**src/rtl/sim_ctrl_seq.sv**
```systemverilog
// Cycle-level simulation sequencer: owns the SimTop reset window, host init/step
// handshakes, cycle limit, log window, perf pulses and a buffered UART drain path.
module sim_ctrl_seq #(
    parameter int RESET_CYCLES = 50,
    parameter int UART_DEPTH   = 16
) (
    input  logic        clock,
    input  logic        reset,
    input  logic [63:0] cfg_max_cycles,
    input  logic [63:0] cfg_log_begin,
    input  logic [63:0] cfg_log_end,
    input  logic [31:0] cfg_perf_interval,
    output logic        dut_reset,
    output logic        dut_clk_en,
    output logic        init_req,
    input  logic        init_ack,
    output logic        step_req,
    input  logic        step_ack,
    input  logic        step_stop,
    output logic        log_enable,
    output logic        perf_clean,
    output logic        perf_dump,
    input  logic        uart_in_valid,
    input  logic [7:0]  uart_in_ch,
    output logic        uart_out_valid,
    input  logic        uart_out_ready,
    output logic [7:0]  uart_out_ch,
    output logic [15:0] uart_drop_cnt,
    output logic [63:0] cycle_cnt,
    output logic        finish,
    output logic [1:0]  finish_cause
);

    localparam int AW = $clog2(UART_DEPTH);
    localparam logic [AW:0] PTR_ONE = {{AW{1'b0}}, 1'b1};

    typedef enum logic [2:0] {HOLD, INIT, RUN, STEP, DONE} state_e;

    state_e      state_q, state_d;
    logic [31:0] hold_q, hold_d;
    logic [63:0] cycle_q, cycle_d;
    logic [31:0] perf_q, perf_d;
    logic [1:0]  cause_q, cause_d;
    logic        ran_q, ran_d;
    logic        done_dump_q, done_dump_d;

    logic [AW:0] wr_q, rd_q;
    logic [7:0]  mem_q [UART_DEPTH];
    logic [15:0] drop_q;
    logic        fifo_empty, fifo_full, push_req, push, pop, drop;

    always_ff @(posedge clock or posedge reset) begin
        if (reset) begin
            state_q     <= HOLD;
            hold_q      <= '0;
            cycle_q     <= '0;
            perf_q      <= '0;
            cause_q     <= '0;
            ran_q       <= 1'b0;
            done_dump_q <= 1'b0;
        end else begin
            state_q     <= state_d;
            hold_q      <= hold_d;
            cycle_q     <= cycle_d;
            perf_q      <= perf_d;
            cause_q     <= cause_d;
            ran_q       <= ran_d;
            done_dump_q <= done_dump_d;
        end
    end

    always_comb begin
        state_d     = state_q;
        hold_d      = hold_q;
        cycle_d     = cycle_q;
        perf_d      = perf_q;
        cause_d     = cause_q;
        ran_d       = ran_q;
        done_dump_d = done_dump_q;
        dut_reset   = 1'b0;
        dut_clk_en  = 1'b0;
        init_req    = 1'b0;
        step_req    = 1'b0;
        perf_clean  = 1'b0;
        perf_dump   = 1'b0;
        case (state_q)
            HOLD: begin
                dut_reset = 1'b1;
                if (hold_q == 32'(RESET_CYCLES - 1)) state_d = INIT;
                else hold_d = hold_q + 32'd1;
            end
            INIT: begin
                init_req = 1'b1;
                if (init_ack) begin
                    state_d = RUN;
                    perf_d  = cfg_perf_interval;
                end
            end
            RUN: begin
                dut_clk_en = 1'b1;
                perf_clean = !ran_q;
                ran_d      = 1'b1;
                cycle_d    = cycle_q + 64'd1;
                state_d    = STEP;
                // An interval of 0 leaves the counter parked at 0 so no periodic dump fires.
                if (perf_q == 32'd1) begin
                    perf_dump = 1'b1;
                    perf_d    = cfg_perf_interval;
                end else if (perf_q != 32'd0) begin
                    perf_d = perf_q - 32'd1;
                end
            end
            STEP: begin
                step_req = 1'b1;
                if (step_ack) begin
                    if (step_stop) begin
                        state_d = DONE;
                        cause_d = 2'd1;
                    end else if (cfg_max_cycles != 64'd0 && cycle_q >= cfg_max_cycles) begin
                        state_d = DONE;
                        cause_d = 2'd2;
                    end else begin
                        state_d = RUN;
                    end
                end
            end
            DONE: begin
                perf_dump   = !done_dump_q;
                done_dump_d = 1'b1;
            end
            default: state_d = HOLD;
        endcase
    end

    assign log_enable   = (state_q == RUN || state_q == STEP) &&
                          (cycle_q >= cfg_log_begin) && (cycle_q <= cfg_log_end);
    assign cycle_cnt    = cycle_q;
    assign finish_cause = cause_q;
    assign finish       = (state_q == DONE) && fifo_empty;

    // A full FIFO still takes a character when the head leaves in the same cycle.
    assign fifo_empty     = (wr_q == rd_q);
    assign fifo_full      = (wr_q[AW] != rd_q[AW]) && (wr_q[AW-1:0] == rd_q[AW-1:0]);
    assign push_req       = dut_clk_en && uart_in_valid;
    assign pop            = !fifo_empty && uart_out_ready;
    assign push           = push_req && (!fifo_full || pop);
    assign drop           = push_req && fifo_full && !pop;
    assign uart_out_valid = !fifo_empty;
    assign uart_out_ch    = mem_q[rd_q[AW-1:0]];
    assign uart_drop_cnt  = drop_q;

    always_ff @(posedge clock or posedge reset) begin
        if (reset) begin
            wr_q   <= '0;
            rd_q   <= '0;
            drop_q <= '0;
        end else begin
            if (push) wr_q <= wr_q + PTR_ONE;
            if (pop) rd_q <= rd_q + PTR_ONE;
            if (drop && drop_q != 16'hFFFF) drop_q <= drop_q + 16'd1;
        end
    end

    always_ff @(posedge clock) begin
        if (push) mem_q[wr_q[AW-1:0]] <= uart_in_ch;
    end

endmodule

```
**config.mk**
```make
export PLATFORM = ihp-sg13g2
export DESIGN_NAME = sim_ctrl_seq
export DESIGN_NICKNAME = d
export VERILOG_FILES = /design/src/rtl/sim_ctrl_seq.sv
export SDC_FILE = /design/constraint.sdc
export NUM_CORES = 1
export LEC_CHECK = 0
export ABC_AREA = 0
export BUFFER_PORTS_ARGS = -buffer_cell sg13g2_buf_2
export CORE_MARGIN = 20
export CORE_UTILIZATION = 58
export DETAILED_ROUTE_END_ITERATION = 10
export MAX_ROUTING_LAYER = Metal4
export PLACE_DENSITY_LB_ADDON = 0.12
export SLEW_MARGIN = 25
export SYNTH_ARGS = -nofsm -noshare
export SYNTH_HDL_FRONTEND = slang
export SYNTH_SLANG_ARGS = --single-unit
```
**constraint.sdc**
```tcl
create_clock -name clock -period 3.6 [get_ports clock]
set_input_delay 0.36 -clock clock [delete_from_list [all_inputs] [get_ports clock]]
set_output_delay 0.36 -clock clock [all_outputs]
set_load 0.05 [all_outputs]
```
==> run metrics, run 1 <==
CTS Buf Count 46; fill cell count 2730; pins over their fanout limit 0; Max-cap violations 0; CTS Sinks 289; Post-Synthesis Cells 2023; mapped cell area 33700 um2; diodes inserted 0; Leak Pwr 1.40 uW; core footprint 57300 um2; GRT Util Overall 17.3%; GR peak layer Metal2; Psw 2490 uW; initial antenna violation count 0; GR Layer Usage Metal3 19.2%; switching share of total power 23.1%; Mapped Avg Cell Area 16.7 um2; Reg power frac 51.5%; worst-margin pin slew 0.562 ns; VDD IR max 6.13 mV; status completed; area grow syn2layout 15.0%; final hold slack 0.238 ns; # resized after CTS 0; Crit Path Max Fanout 8; Crit path required time 3.24 ns; Synth Register Bits 289; Final Power 10800 uW; Yosys top cell area share 42.0%; Hold Fails Final Rpt 0; area of the multi-input gates 17000 um2; Int Power 8280 uW; Critical Path Source Type register; initial core utilization 58.8%; most frequent cells in the layout 337 x buf_2, 289 x dfrbpq_1, 148 x nand2b_1, 136 x buf_1; Post-CTS Setup Inserts 0; Metal4 GRT Util 0.103%; max_slew headroom 77.6%; initial drt markers 976; TritonCTS clock tree done; Final min period 2.86 ns; die area 79000 um2; period utilization 79.6%; CTS H-tree lvls 3; FF/Latch Area 14200 um2; row count 63; register area share after synthesis 42.0%; fin nets 2719; routing usage on Metal2 32.2%; Worst EP arrival 2.50 ns; Slew Limit Fails 0; Die Y 281 um; antenna-violating nets left 0; Yosys cell types 40; clock network fraction of design power 25.9%; wire per inst 31.3 um; dpl hpwl 64200 um; Setup Skew 0.0138 ns; Logic pwr share 22.6%; GRT Residual Overflow 0; final setup vio count 0; Worst-Skew Late Latency 0.31 ns; Final GP Congestion 0.788; largest net degree at the start of global routing 9; power per cell area 278 nW/um2; vias in the first global route 16400; CTS Hold Buffers Added 0; CTS Buffer Depth 3; number of well taps 0; hold crit path type input pin to register; iteration count of the initial detailed-routing pass 5; first-pass GRT wire length 118000 um; total routed wirelength 77600 um; Warnings, synthesis 1; RSZ-0062 raised after global routing false; Post-route DRC 0; Die Wd 281 um; top cells by area, synth dfrbpq_1 42%, mux2_1 6.9%, xnor2_1 5.5%, mux4_1 4.5%, nand2b_1 4.0%; Total Neg Setup Slack 0 ns; most area-hungry cell type in the Yosys netlist dfrbpq_1; FMAX 349 MHz; port bufs 337; layout cell share with drive strength beyond 1 16.3%; Crit Path Class register to output pin; clk slew on worst S/H paths 0.03 ns; CTS Root Cell buf_8; io pins 338; Worst setup EP type output pin; Via density 6.48; vias 16100; most common cell after layout, fill and taps aside buf_2; Synth Flop Type dfrbpq_1
[registers in the layout (all words and copies together), names as in the netlist, 3 cells and up]
name	cells
hold_q	32
cycle_cnt	64
uart_drop_cnt	16
state_q	3
wr_q	5
rd_q	5
perf_q	32
mem_q	128
[kinds of logic after synthesis]
group	share of synthesized area [%]
multiplexers	11.4
other	0.0215
buffers and inverters	7.46
flip-flops	42.0
AO/OA/AOI/OAI	8.28
AND/OR/NAND/NOR	22.3
XOR/XNOR	8.53
[power by group through the flow]
stage | combinational [uW] | clock (uW) | sequential (uW)
final | 2440 | 2790 | 5550
after global routing | 2630 | 2920 | 5600
after CTS | 2440 | 2800 | 5550
after detailed placement | 2420 | 0 | 5580
after global placement | 2370 | 0 | 5560
after floorplan | 2010 | 0 | 5470
[metrics by stage]
step / util (%) / cell area (um2) / std cells / setup WS [ns]
after global routing: 67.6 / 38700 / 2483 / 0.521
after global placement: 64.0 / 36700 / 2432 / 0.938
after CTS: 67.6 / 38700 / 2483 / 0.677
final: 67.6 / 38700 / 2483 / 0.736
after detailed placement: 64.0 / 36700 / 2432 / 0.877
after floorplan: - / 34600 / 2150 / 0.292
[metal layers]
metal | vias up | wire length [um]
Metal3 | 474 | 33400
Metal2 | 7568 | 41300
Metal4 | 0 | 3010
Metal1 | 8056 | -
Metal5 | - | 0
[path summary, 6_finish.rpt]
| check | startpoint | end | slack [ns] | cells past startpoint |
|---|---|---|---|---|
| min in group asynchronous | reset | cycle_cnt[9]$_DFFE_PP0P_ | 0.44 | 2 |
| setup reg to reg | state_q[2]$_DFFE_PP0P_ | cycle_cnt[34]$_DFFE_PP0P_ | 0.99 | 9 |
| max in group asynchronous | reset | cycle_cnt[53]$_DFFE_PP0P_ | 2.17 | 6 |
| hold / removal | cfg_perf_interval[31] | perf_q[31]$_DFFE_PP0P_ | 0.24 | 3 |
| hold reg to reg | wr_q[4]$_DFFE_PP0P_ | wr_q[4]$_DFFE_PP0P_ | 0.28 | 1 |
| setup / recovery | cycle_cnt[22]$_DFFE_PP0P_ | log_enable | 0.74 | 10 |
[area by class of cell]
cell class	count	area share (%)
clock buffers	50	5.35
inverters	92	1.32
repair buffers	473	10.4
clock inverters	1	0.0141
tie cells	128	2.40
multi-input cells	1450	43.9
flip-flops and latches	289	36.5
[cell usage after synthesis (2+ instances only)]
master,n
dfrbpq_1,289
nand2b_1,148
buf_1,132
mux2_1,128
xnor2_1,128
o21ai_1,125
nand2_1,113
nor2b_1,100
nor2_1,98
inv_1,88
xor2_1,70
a21oi_1,66
nand3_1,66
nor4_1,64
nand4_1,60
nor3_1,47
a22oi_1,43
mux4_1,40
and2_1,37
a221oi_1,31
buf_8,24
buf_2,17
and3_1,16
and4_1,16
buf_4,16
a21o_1,11
nand3b_1,11
or2_1,11
or4_1,6
nor4_2,5
nor3_2,4
inv_2,3
buf_16,2
or3_1,2
[worst max-delay path, cell delays in order, from the launching register on]
cell and delay, ns:
dfrbpq_1 0.29, xnor2_1 0.14, nand4_1 0.16, nor4_1 0.28, nand4_1 0.16, a221oi_1 0.19, nor4_1 0.09, a221oi_1 0.35
nor4_1 0.15, a221oi_1 0.18, buf_2 0.20
Power figures use the tool's default switching activity.
==> inputs of run 2 (changes only) <==
==> constraint.sdc (replaced) <==
create_clock -name clock -period 2.8 [get_ports clock]
set_input_delay 0.28 -clock clock [delete_from_list [all_inputs] [get_ports clock]]
set_output_delay 0.28 -clock clock [all_outputs]
set_load 0.05 [all_outputs]
==> run metrics, run 2 (synthesis gave the netlist of run 1 again) <==
Slew Limit Fails 0 (unchanged); initial core utilization 58.8% (unchanged); GRT Util Overall 17.4% (+0.081 points); max reg flops 128 (unchanged); dpl hpwl 64300 um (+0.19%); Hold Fails Final Rpt 0 (unchanged); CP Cell Sequence buf_1 > nand2b_1 > nand3_1 > nor4_2 > nand4_1 > nor4_2 > buf_1 > nand3_1 > nand4_1 > nand4_1 > a221oi_1 > buf_4; initial drt markers 1117 (+14%); clk slew on worst S/H paths 0.03 ns (about the same); CTS Sinks 289 (unchanged); wire per inst 31.4 um (+0.30%); status completed; CP max-delay cell nor4_2; fill cell count 2738 (+0.29%); CP startpoint cycle_cnt[13]$_DFFE_PP0P_; Worst-Skew Late Latency 0.31 ns (about the same); first-pass GRT wire length 118000 um (-0.21%); antenna-violating nets left 0 (unchanged); largest net degree at the start of global routing 9 (unchanged); hold crit path type input pin to register; VDD IR max 8.28 mV (+35%); CTS Buf Count 46 (unchanged); number of well taps 0 (unchanged); io pins 338 (unchanged); post-route insts no fill 2503 (+0.81%); worst-margin pin slew 0.584 ns (+0.0220 ns); Crit Path Class register to output pin; most common cell after layout, fill and taps aside buf_2; Final GP Congestion 0.788 (about the same); power per cell area 356 nW/um2 (+28%); Post-route DRC 0 (unchanged); placed cell count 2451 (+0.78%); CTS Hold Buffers Added 0 (unchanged); core footprint 57300 um2 (unchanged); period utilization 94.7%; port bufs 337 (unchanged); fin nets 2739 (+0.74%); Worst path max stage delay 0.24 ns (-0.11 ns); total routed wirelength 78500 um (+1.1%); Top cell by count, worst path nand4_1; Worst setup EP type output pin; most frequent cells in the layout 339 x buf_2, 289 x dfrbpq_1, 153 x buf_1, 148 x nand2b_1; initial antenna violation count 0 (unchanged); Critical Path Source Type register; Reg-to-Reg Start cycle_cnt[1]$_DFFE_PP0P_; Via density 6.45 (-0.48%); GRT Residual Overflow 0 (unchanged); Die Wd 281 um (unchanged); final setup vio count 0 (unchanged); area grow syn2layout 15.5%; Max-cap violations 0 (unchanged); Crit path required time 2.52 ns (-0.72 ns); max_slew headroom 76.7% (-0.88 points); Die Y 281 um (unchanged); vias in the first global route 16300 (-0.64%); Hold Startpoint cfg_perf_interval[31]; CTS Root Cell buf_8; diodes inserted 0 (unchanged); Leak Pwr 1.39 uW (-1.1%); Setup Skew 0.0146 ns (+0.000836 ns); row count 63 (unchanged); layout cell share with drive strength beyond 1 16.4% (+0.15 points); CTS Buffer Depth 3 (unchanged); Final min period 2.65 ns; final hold slack 0.162 ns (-0.0766 ns); CTS H-tree lvls 3 (unchanged); TritonCTS clock tree done; Final Power 13900 uW (+29%); vias 16100 (+0.32%); Crit Path Max Fanout 7 (-1); Total Neg Setup Slack 0 ns (unchanged); area of the multi-input gates 17100 um2 (+0.19%); die area 79000 um2 (unchanged); iteration count of the initial detailed-routing pass 5 (unchanged); pins over their fanout limit 0 (unchanged); FF/Latch Area 14200 um2 (unchanged); FMAX 377 MHz; Worst EP arrival 2.37 ns (-0.13 ns)
==> run 2: layout make-up <==
type,count,area share (%)
clock inverters,1,0.0140
inverters,92,1.32
multi-input cells,1450,43.8
flip-flops and latches,289,36.4
clock buffers,50,5.32
repair buffers,493,10.8
tie cells,128,2.39
==> run 2: metal layers <==
metal,vias up,routed length [um],GRT usage (%)
Metal1,8102,-,-
Metal4,0,3650,0.515
Metal3,524,34100,19.6
Metal5,-,0,-
Metal2,7523,40800,31.5
==> run 2: stage by stage <==
step / setup WS (ns) / util (%) / cell area (um2)
after floorplan: 0.515 / - / 34600
after global placement: 0.407 / 64.3 / 36800
after detailed placement: 0.255 / 64.3 / 36800
after CTS: 0.0472 / 67.9 / 38900
after global routing: -0.00371 / 68.0 / 38900
final: 0.147 / 68.0 / 38900
==> run 2: where the power goes <==
group	switching, uW	total (uW)	internal [uW]
Combinational	1590	3180	1590
Clock	1230	3580	2360
Sequential	391	7110	6720
Total	3210	13900	10700
==> run 2: worst paths after layout <==
| path | slack, ns | end | depth (start not counted) |
|---|---|---|---|
| hold / removal | 0.16 | perf_q[31]$_DFFE_PP0P_ | 3 |
| min in group asynchronous | 0.42 | perf_q[13]$_DFFE_PP0P_ | 3 |
| max in group asynchronous | 1.78 | perf_q[19]$_DFFE_PP0P_ | 6 |
| setup reg to reg | 0.38 | cycle_cnt[63]$_DFFE_PP0P_ | 9 |
| hold reg to reg | 0.29 | uart_drop_cnt[5]$_DFFE_PP0P_ | 1 |
| setup / recovery | 0.15 | log_enable | 12 |
==> run 2: critical path, delay by kind of cell (launching register included) <==
family                 cells  cell delay (ns)
buffers and inverters      3             0.50
AOI/OAI and AO/OA          1             0.18
and+or+nand+nor            8             1.18
DFF                        1             0.21
==> run 2: repair_timing <==
item	CTS	global route
gates resized for setup	1	4
pin swaps	0	3
setup buffers	0	1
endpoints found under the setup margin	1	1
endpoints found under the hold margin	0	0
==> inputs of run 3 (changes only) <==
--- a/config.mk
+++ b/config.mk
@@ -7,6 +7,7 @@
 export LEC_CHECK = 0
 export ABC_AREA = 0
 export BUFFER_PORTS_ARGS = -buffer_cell sg13g2_buf_2
+export CORE_ASPECT_RATIO = 0.6
 export CORE_MARGIN = 20
 export CORE_UTILIZATION = 58
 export DETAILED_ROUTE_END_ITERATION = 10
==> run metrics, run 3 (synthesis gave the netlist of run 1 again) <==
Crit Path Max Fanout 6 (-1); Worst setup EP type output pin; area of the multi-input gates 17100 um2 (+0.15%); max reg flops 128 (unchanged); vias in the first global route 16900 (+3.5%); Post-route DRC 0 (unchanged); CTS Root Cell buf_16; CP Cell Sequence xor2_1 > nor4_2 > and4_1 > nand3_1 > nor3_2 > nand3_1 > buf_4 > nand4_1 > nand4_1 > a221oi_1 > buf_4; initial antenna violation count 0 (unchanged); Total Neg Setup Slack 0 ns (unchanged); final setup vio count 0 (unchanged); period utilization 94.6% (-0.10 points); WP depth 11 (-1); FMAX 377 MHz (+0.11%); Setup Skew 0.0124 ns (-0.00220 ns); status completed; core footprint 56300 um2 (-1.6%); iteration count of the initial detailed-routing pass 4 (-1); Die Wd 351 um (+25%); io pins 338 (unchanged); placed cell count 2445 (-0.24%); wire per inst 34.7 um (+11%); antenna-violating nets left 0 (unchanged); first-pass GRT wire length 128000 um (+8.6%); CTS H-tree lvls 3 (unchanged); Critical Path Source Type register; VDD IR max 5.93 mV (-28%); fill cell count 2610 (-4.7%); Reg-to-Reg Start state_q[2]$_DFFE_PP0P_; Via density 6.63 (+2.7%); power per cell area 365 nW/um2 (+2.3%); Die Y 227 um (-19%); fin nets 2735 (-0.15%); number of well taps 0 (unchanged); clk slew on worst S/H paths 0.02 ns (about the same); WL Metal3 42400 um (+24%); worst-margin pin slew 0.592 ns (+0.00820 ns); diodes inserted 0 (unchanged); CP startpoint cycle_cnt[58]$_DFFE_PP0P_; r2r endpoint cycle_cnt[34]$_DFFE_PP0P_; max_slew headroom 76.4% (-0.33 points); port bufs 337 (unchanged); post-route insts no fill 2499 (-0.16%); CP max-delay cell dfrbpq_1; final hold slack 0.205 ns (+0.0431 ns); dpl hpwl 70500 um (+9.5%); Crit Path Class register to output pin; GRT Util Overall 19.2% (+1.8 points); TritonCTS clock tree done; area grow syn2layout 16.2%; Final GP Congestion 0.699 (-11%); layout cell share with drive strength beyond 1 16.8% (+0.35 points); die area 79600 um2 (+0.80%); R2R setup slack 0.38 ns (about the same); largest net degree at the start of global routing 9 (unchanged); Worst-Skew Late Latency 0.28 ns (-0.03 ns); hold crit path type input pin to register; Worst EP arrival 2.37 ns (about the same); Final Power 14300 uW (+2.8%); Final min period 2.65 ns (-0.00292 ns); depth of the worst register-to-register path 9 (unchanged); critical path's top delay family simple AND/OR/NAND/NOR gates; CTS Sinks 289 (unchanged); initial drt markers 1104 (-1.2%); FF/Latch Area 14200 um2 (about the same); most frequent cells in the layout 340 x buf_2, 287 x dfrbpq_1, 148 x nand2b_1, 146 x buf_1; pins over their fanout limit 0 (unchanged); Metal4 wire length 4600 um (+26%); Hold Fails Final Rpt 0 (unchanged); initial core utilization 59.8% (+0.96 points); Slew Limit Fails 0 (unchanged); Worst path max stage delay 0.28 ns (+0.04 ns); CTS Buffer Depth 3 (unchanged); vias 16600 (+2.6%); Crit path required time 2.52 ns (about the same); row count 48 (-24%); Metal2 Wirelength 39700 um (-2.6%); crit path to log_enable; Leak Pwr 1.33 uW (-3.9%); CTS Buf Count 46 (unchanged); Core Util, Final 69.5% (+1.5 points); GRT Residual Overflow 0 (unchanged); Max-cap violations 0 (unchanged); most common cell after layout, fill and taps aside buf_2; crit path buf inv count 2 (-1); total routed wirelength 86700 um (+10%)
[run 3: final cells by class]
class | instances | share of cell area, %
multi-input cells | 1450 | 43.6
flip-flops and latches | 289 | 36.2
repair buffers | 489 | 10.7
clock buffers | 50 | 5.79
tie cells | 128 | 2.37
inverters | 92 | 1.31
clock inverters | 1 | 0.0139
[run 3: how the worst min path moves through the flow]
stage,startpoint,end,slack (ns),depth (start not counted)
global placement,done_dump_q$_DFFE_PP0P_,done_dump_q$_DFFE_PP0P_,0.28,2
detailed placement,done_dump_q$_DFFE_PP0P_,done_dump_q$_DFFE_PP0P_,0.28,2
finish,cfg_perf_interval[31],perf_q[31]$_DFFE_PP0P_,0.20,3
CTS,cfg_perf_interval[31],perf_q[31]$_DFFE_PP0P_,0.16,3
global route,cfg_perf_interval[31],perf_q[31]$_DFFE_PP0P_,0.17,3
floorplan,hold_q[5]$_DFFE_PP0P_,hold_q[5]$_DFFE_PP0P_,0.26,1
[run 3: what timing repair did]
action	in CTS	in global routing
pin swaps	0	8
cloned	0	0
gates resized for setup	1	9
endpoints found under the setup margin	1	1
hold buffers	0	0
setup buffers	0	3
hold endpoints to repair	0	0
[run 3: per-stage QoR]
stage               setup WS (ns)  instance area, um2
floorplan                   0.515               34600
global placement            0.155               36800
detailed placement          0.141               36800
CTS                        0.0116               39000
global route              -0.0238               39100
finish                      0.150               39100
[run 3: routing by layer]
layer / vias to the layer above / global-route usage, % / part of all wire, %
Metal1: 8071 / - / -
Metal2: 7847 / 30.7 / 46
Metal3: 647 / 24.5 / 49
Metal4: 0 / 0.935 / 5.3
Metal5: - / - / 0
[run 3: report_power, final]
| group | switching [uW] | internal (uW) | total (uW) |
|---|---|---|---|
| Clock | 1290 | 2600 | 3890 |
| Combinational | 1640 | 1580 | 3220 |
| Sequential | 438 | 6720 | 7160 |
[run 3: worst reg2reg max path, stage delays in order (launching register included)]
cell and delay [ns]:
dfrbpq_1 0.24, nor2b_2 0.21, nand4_1 0.23, nor4_2 0.32, nand4_1 0.26, nor3_2 0.34, and4_1 0.26, and3_1 0.20
nand3_1 0.12, xnor2_1 0.11
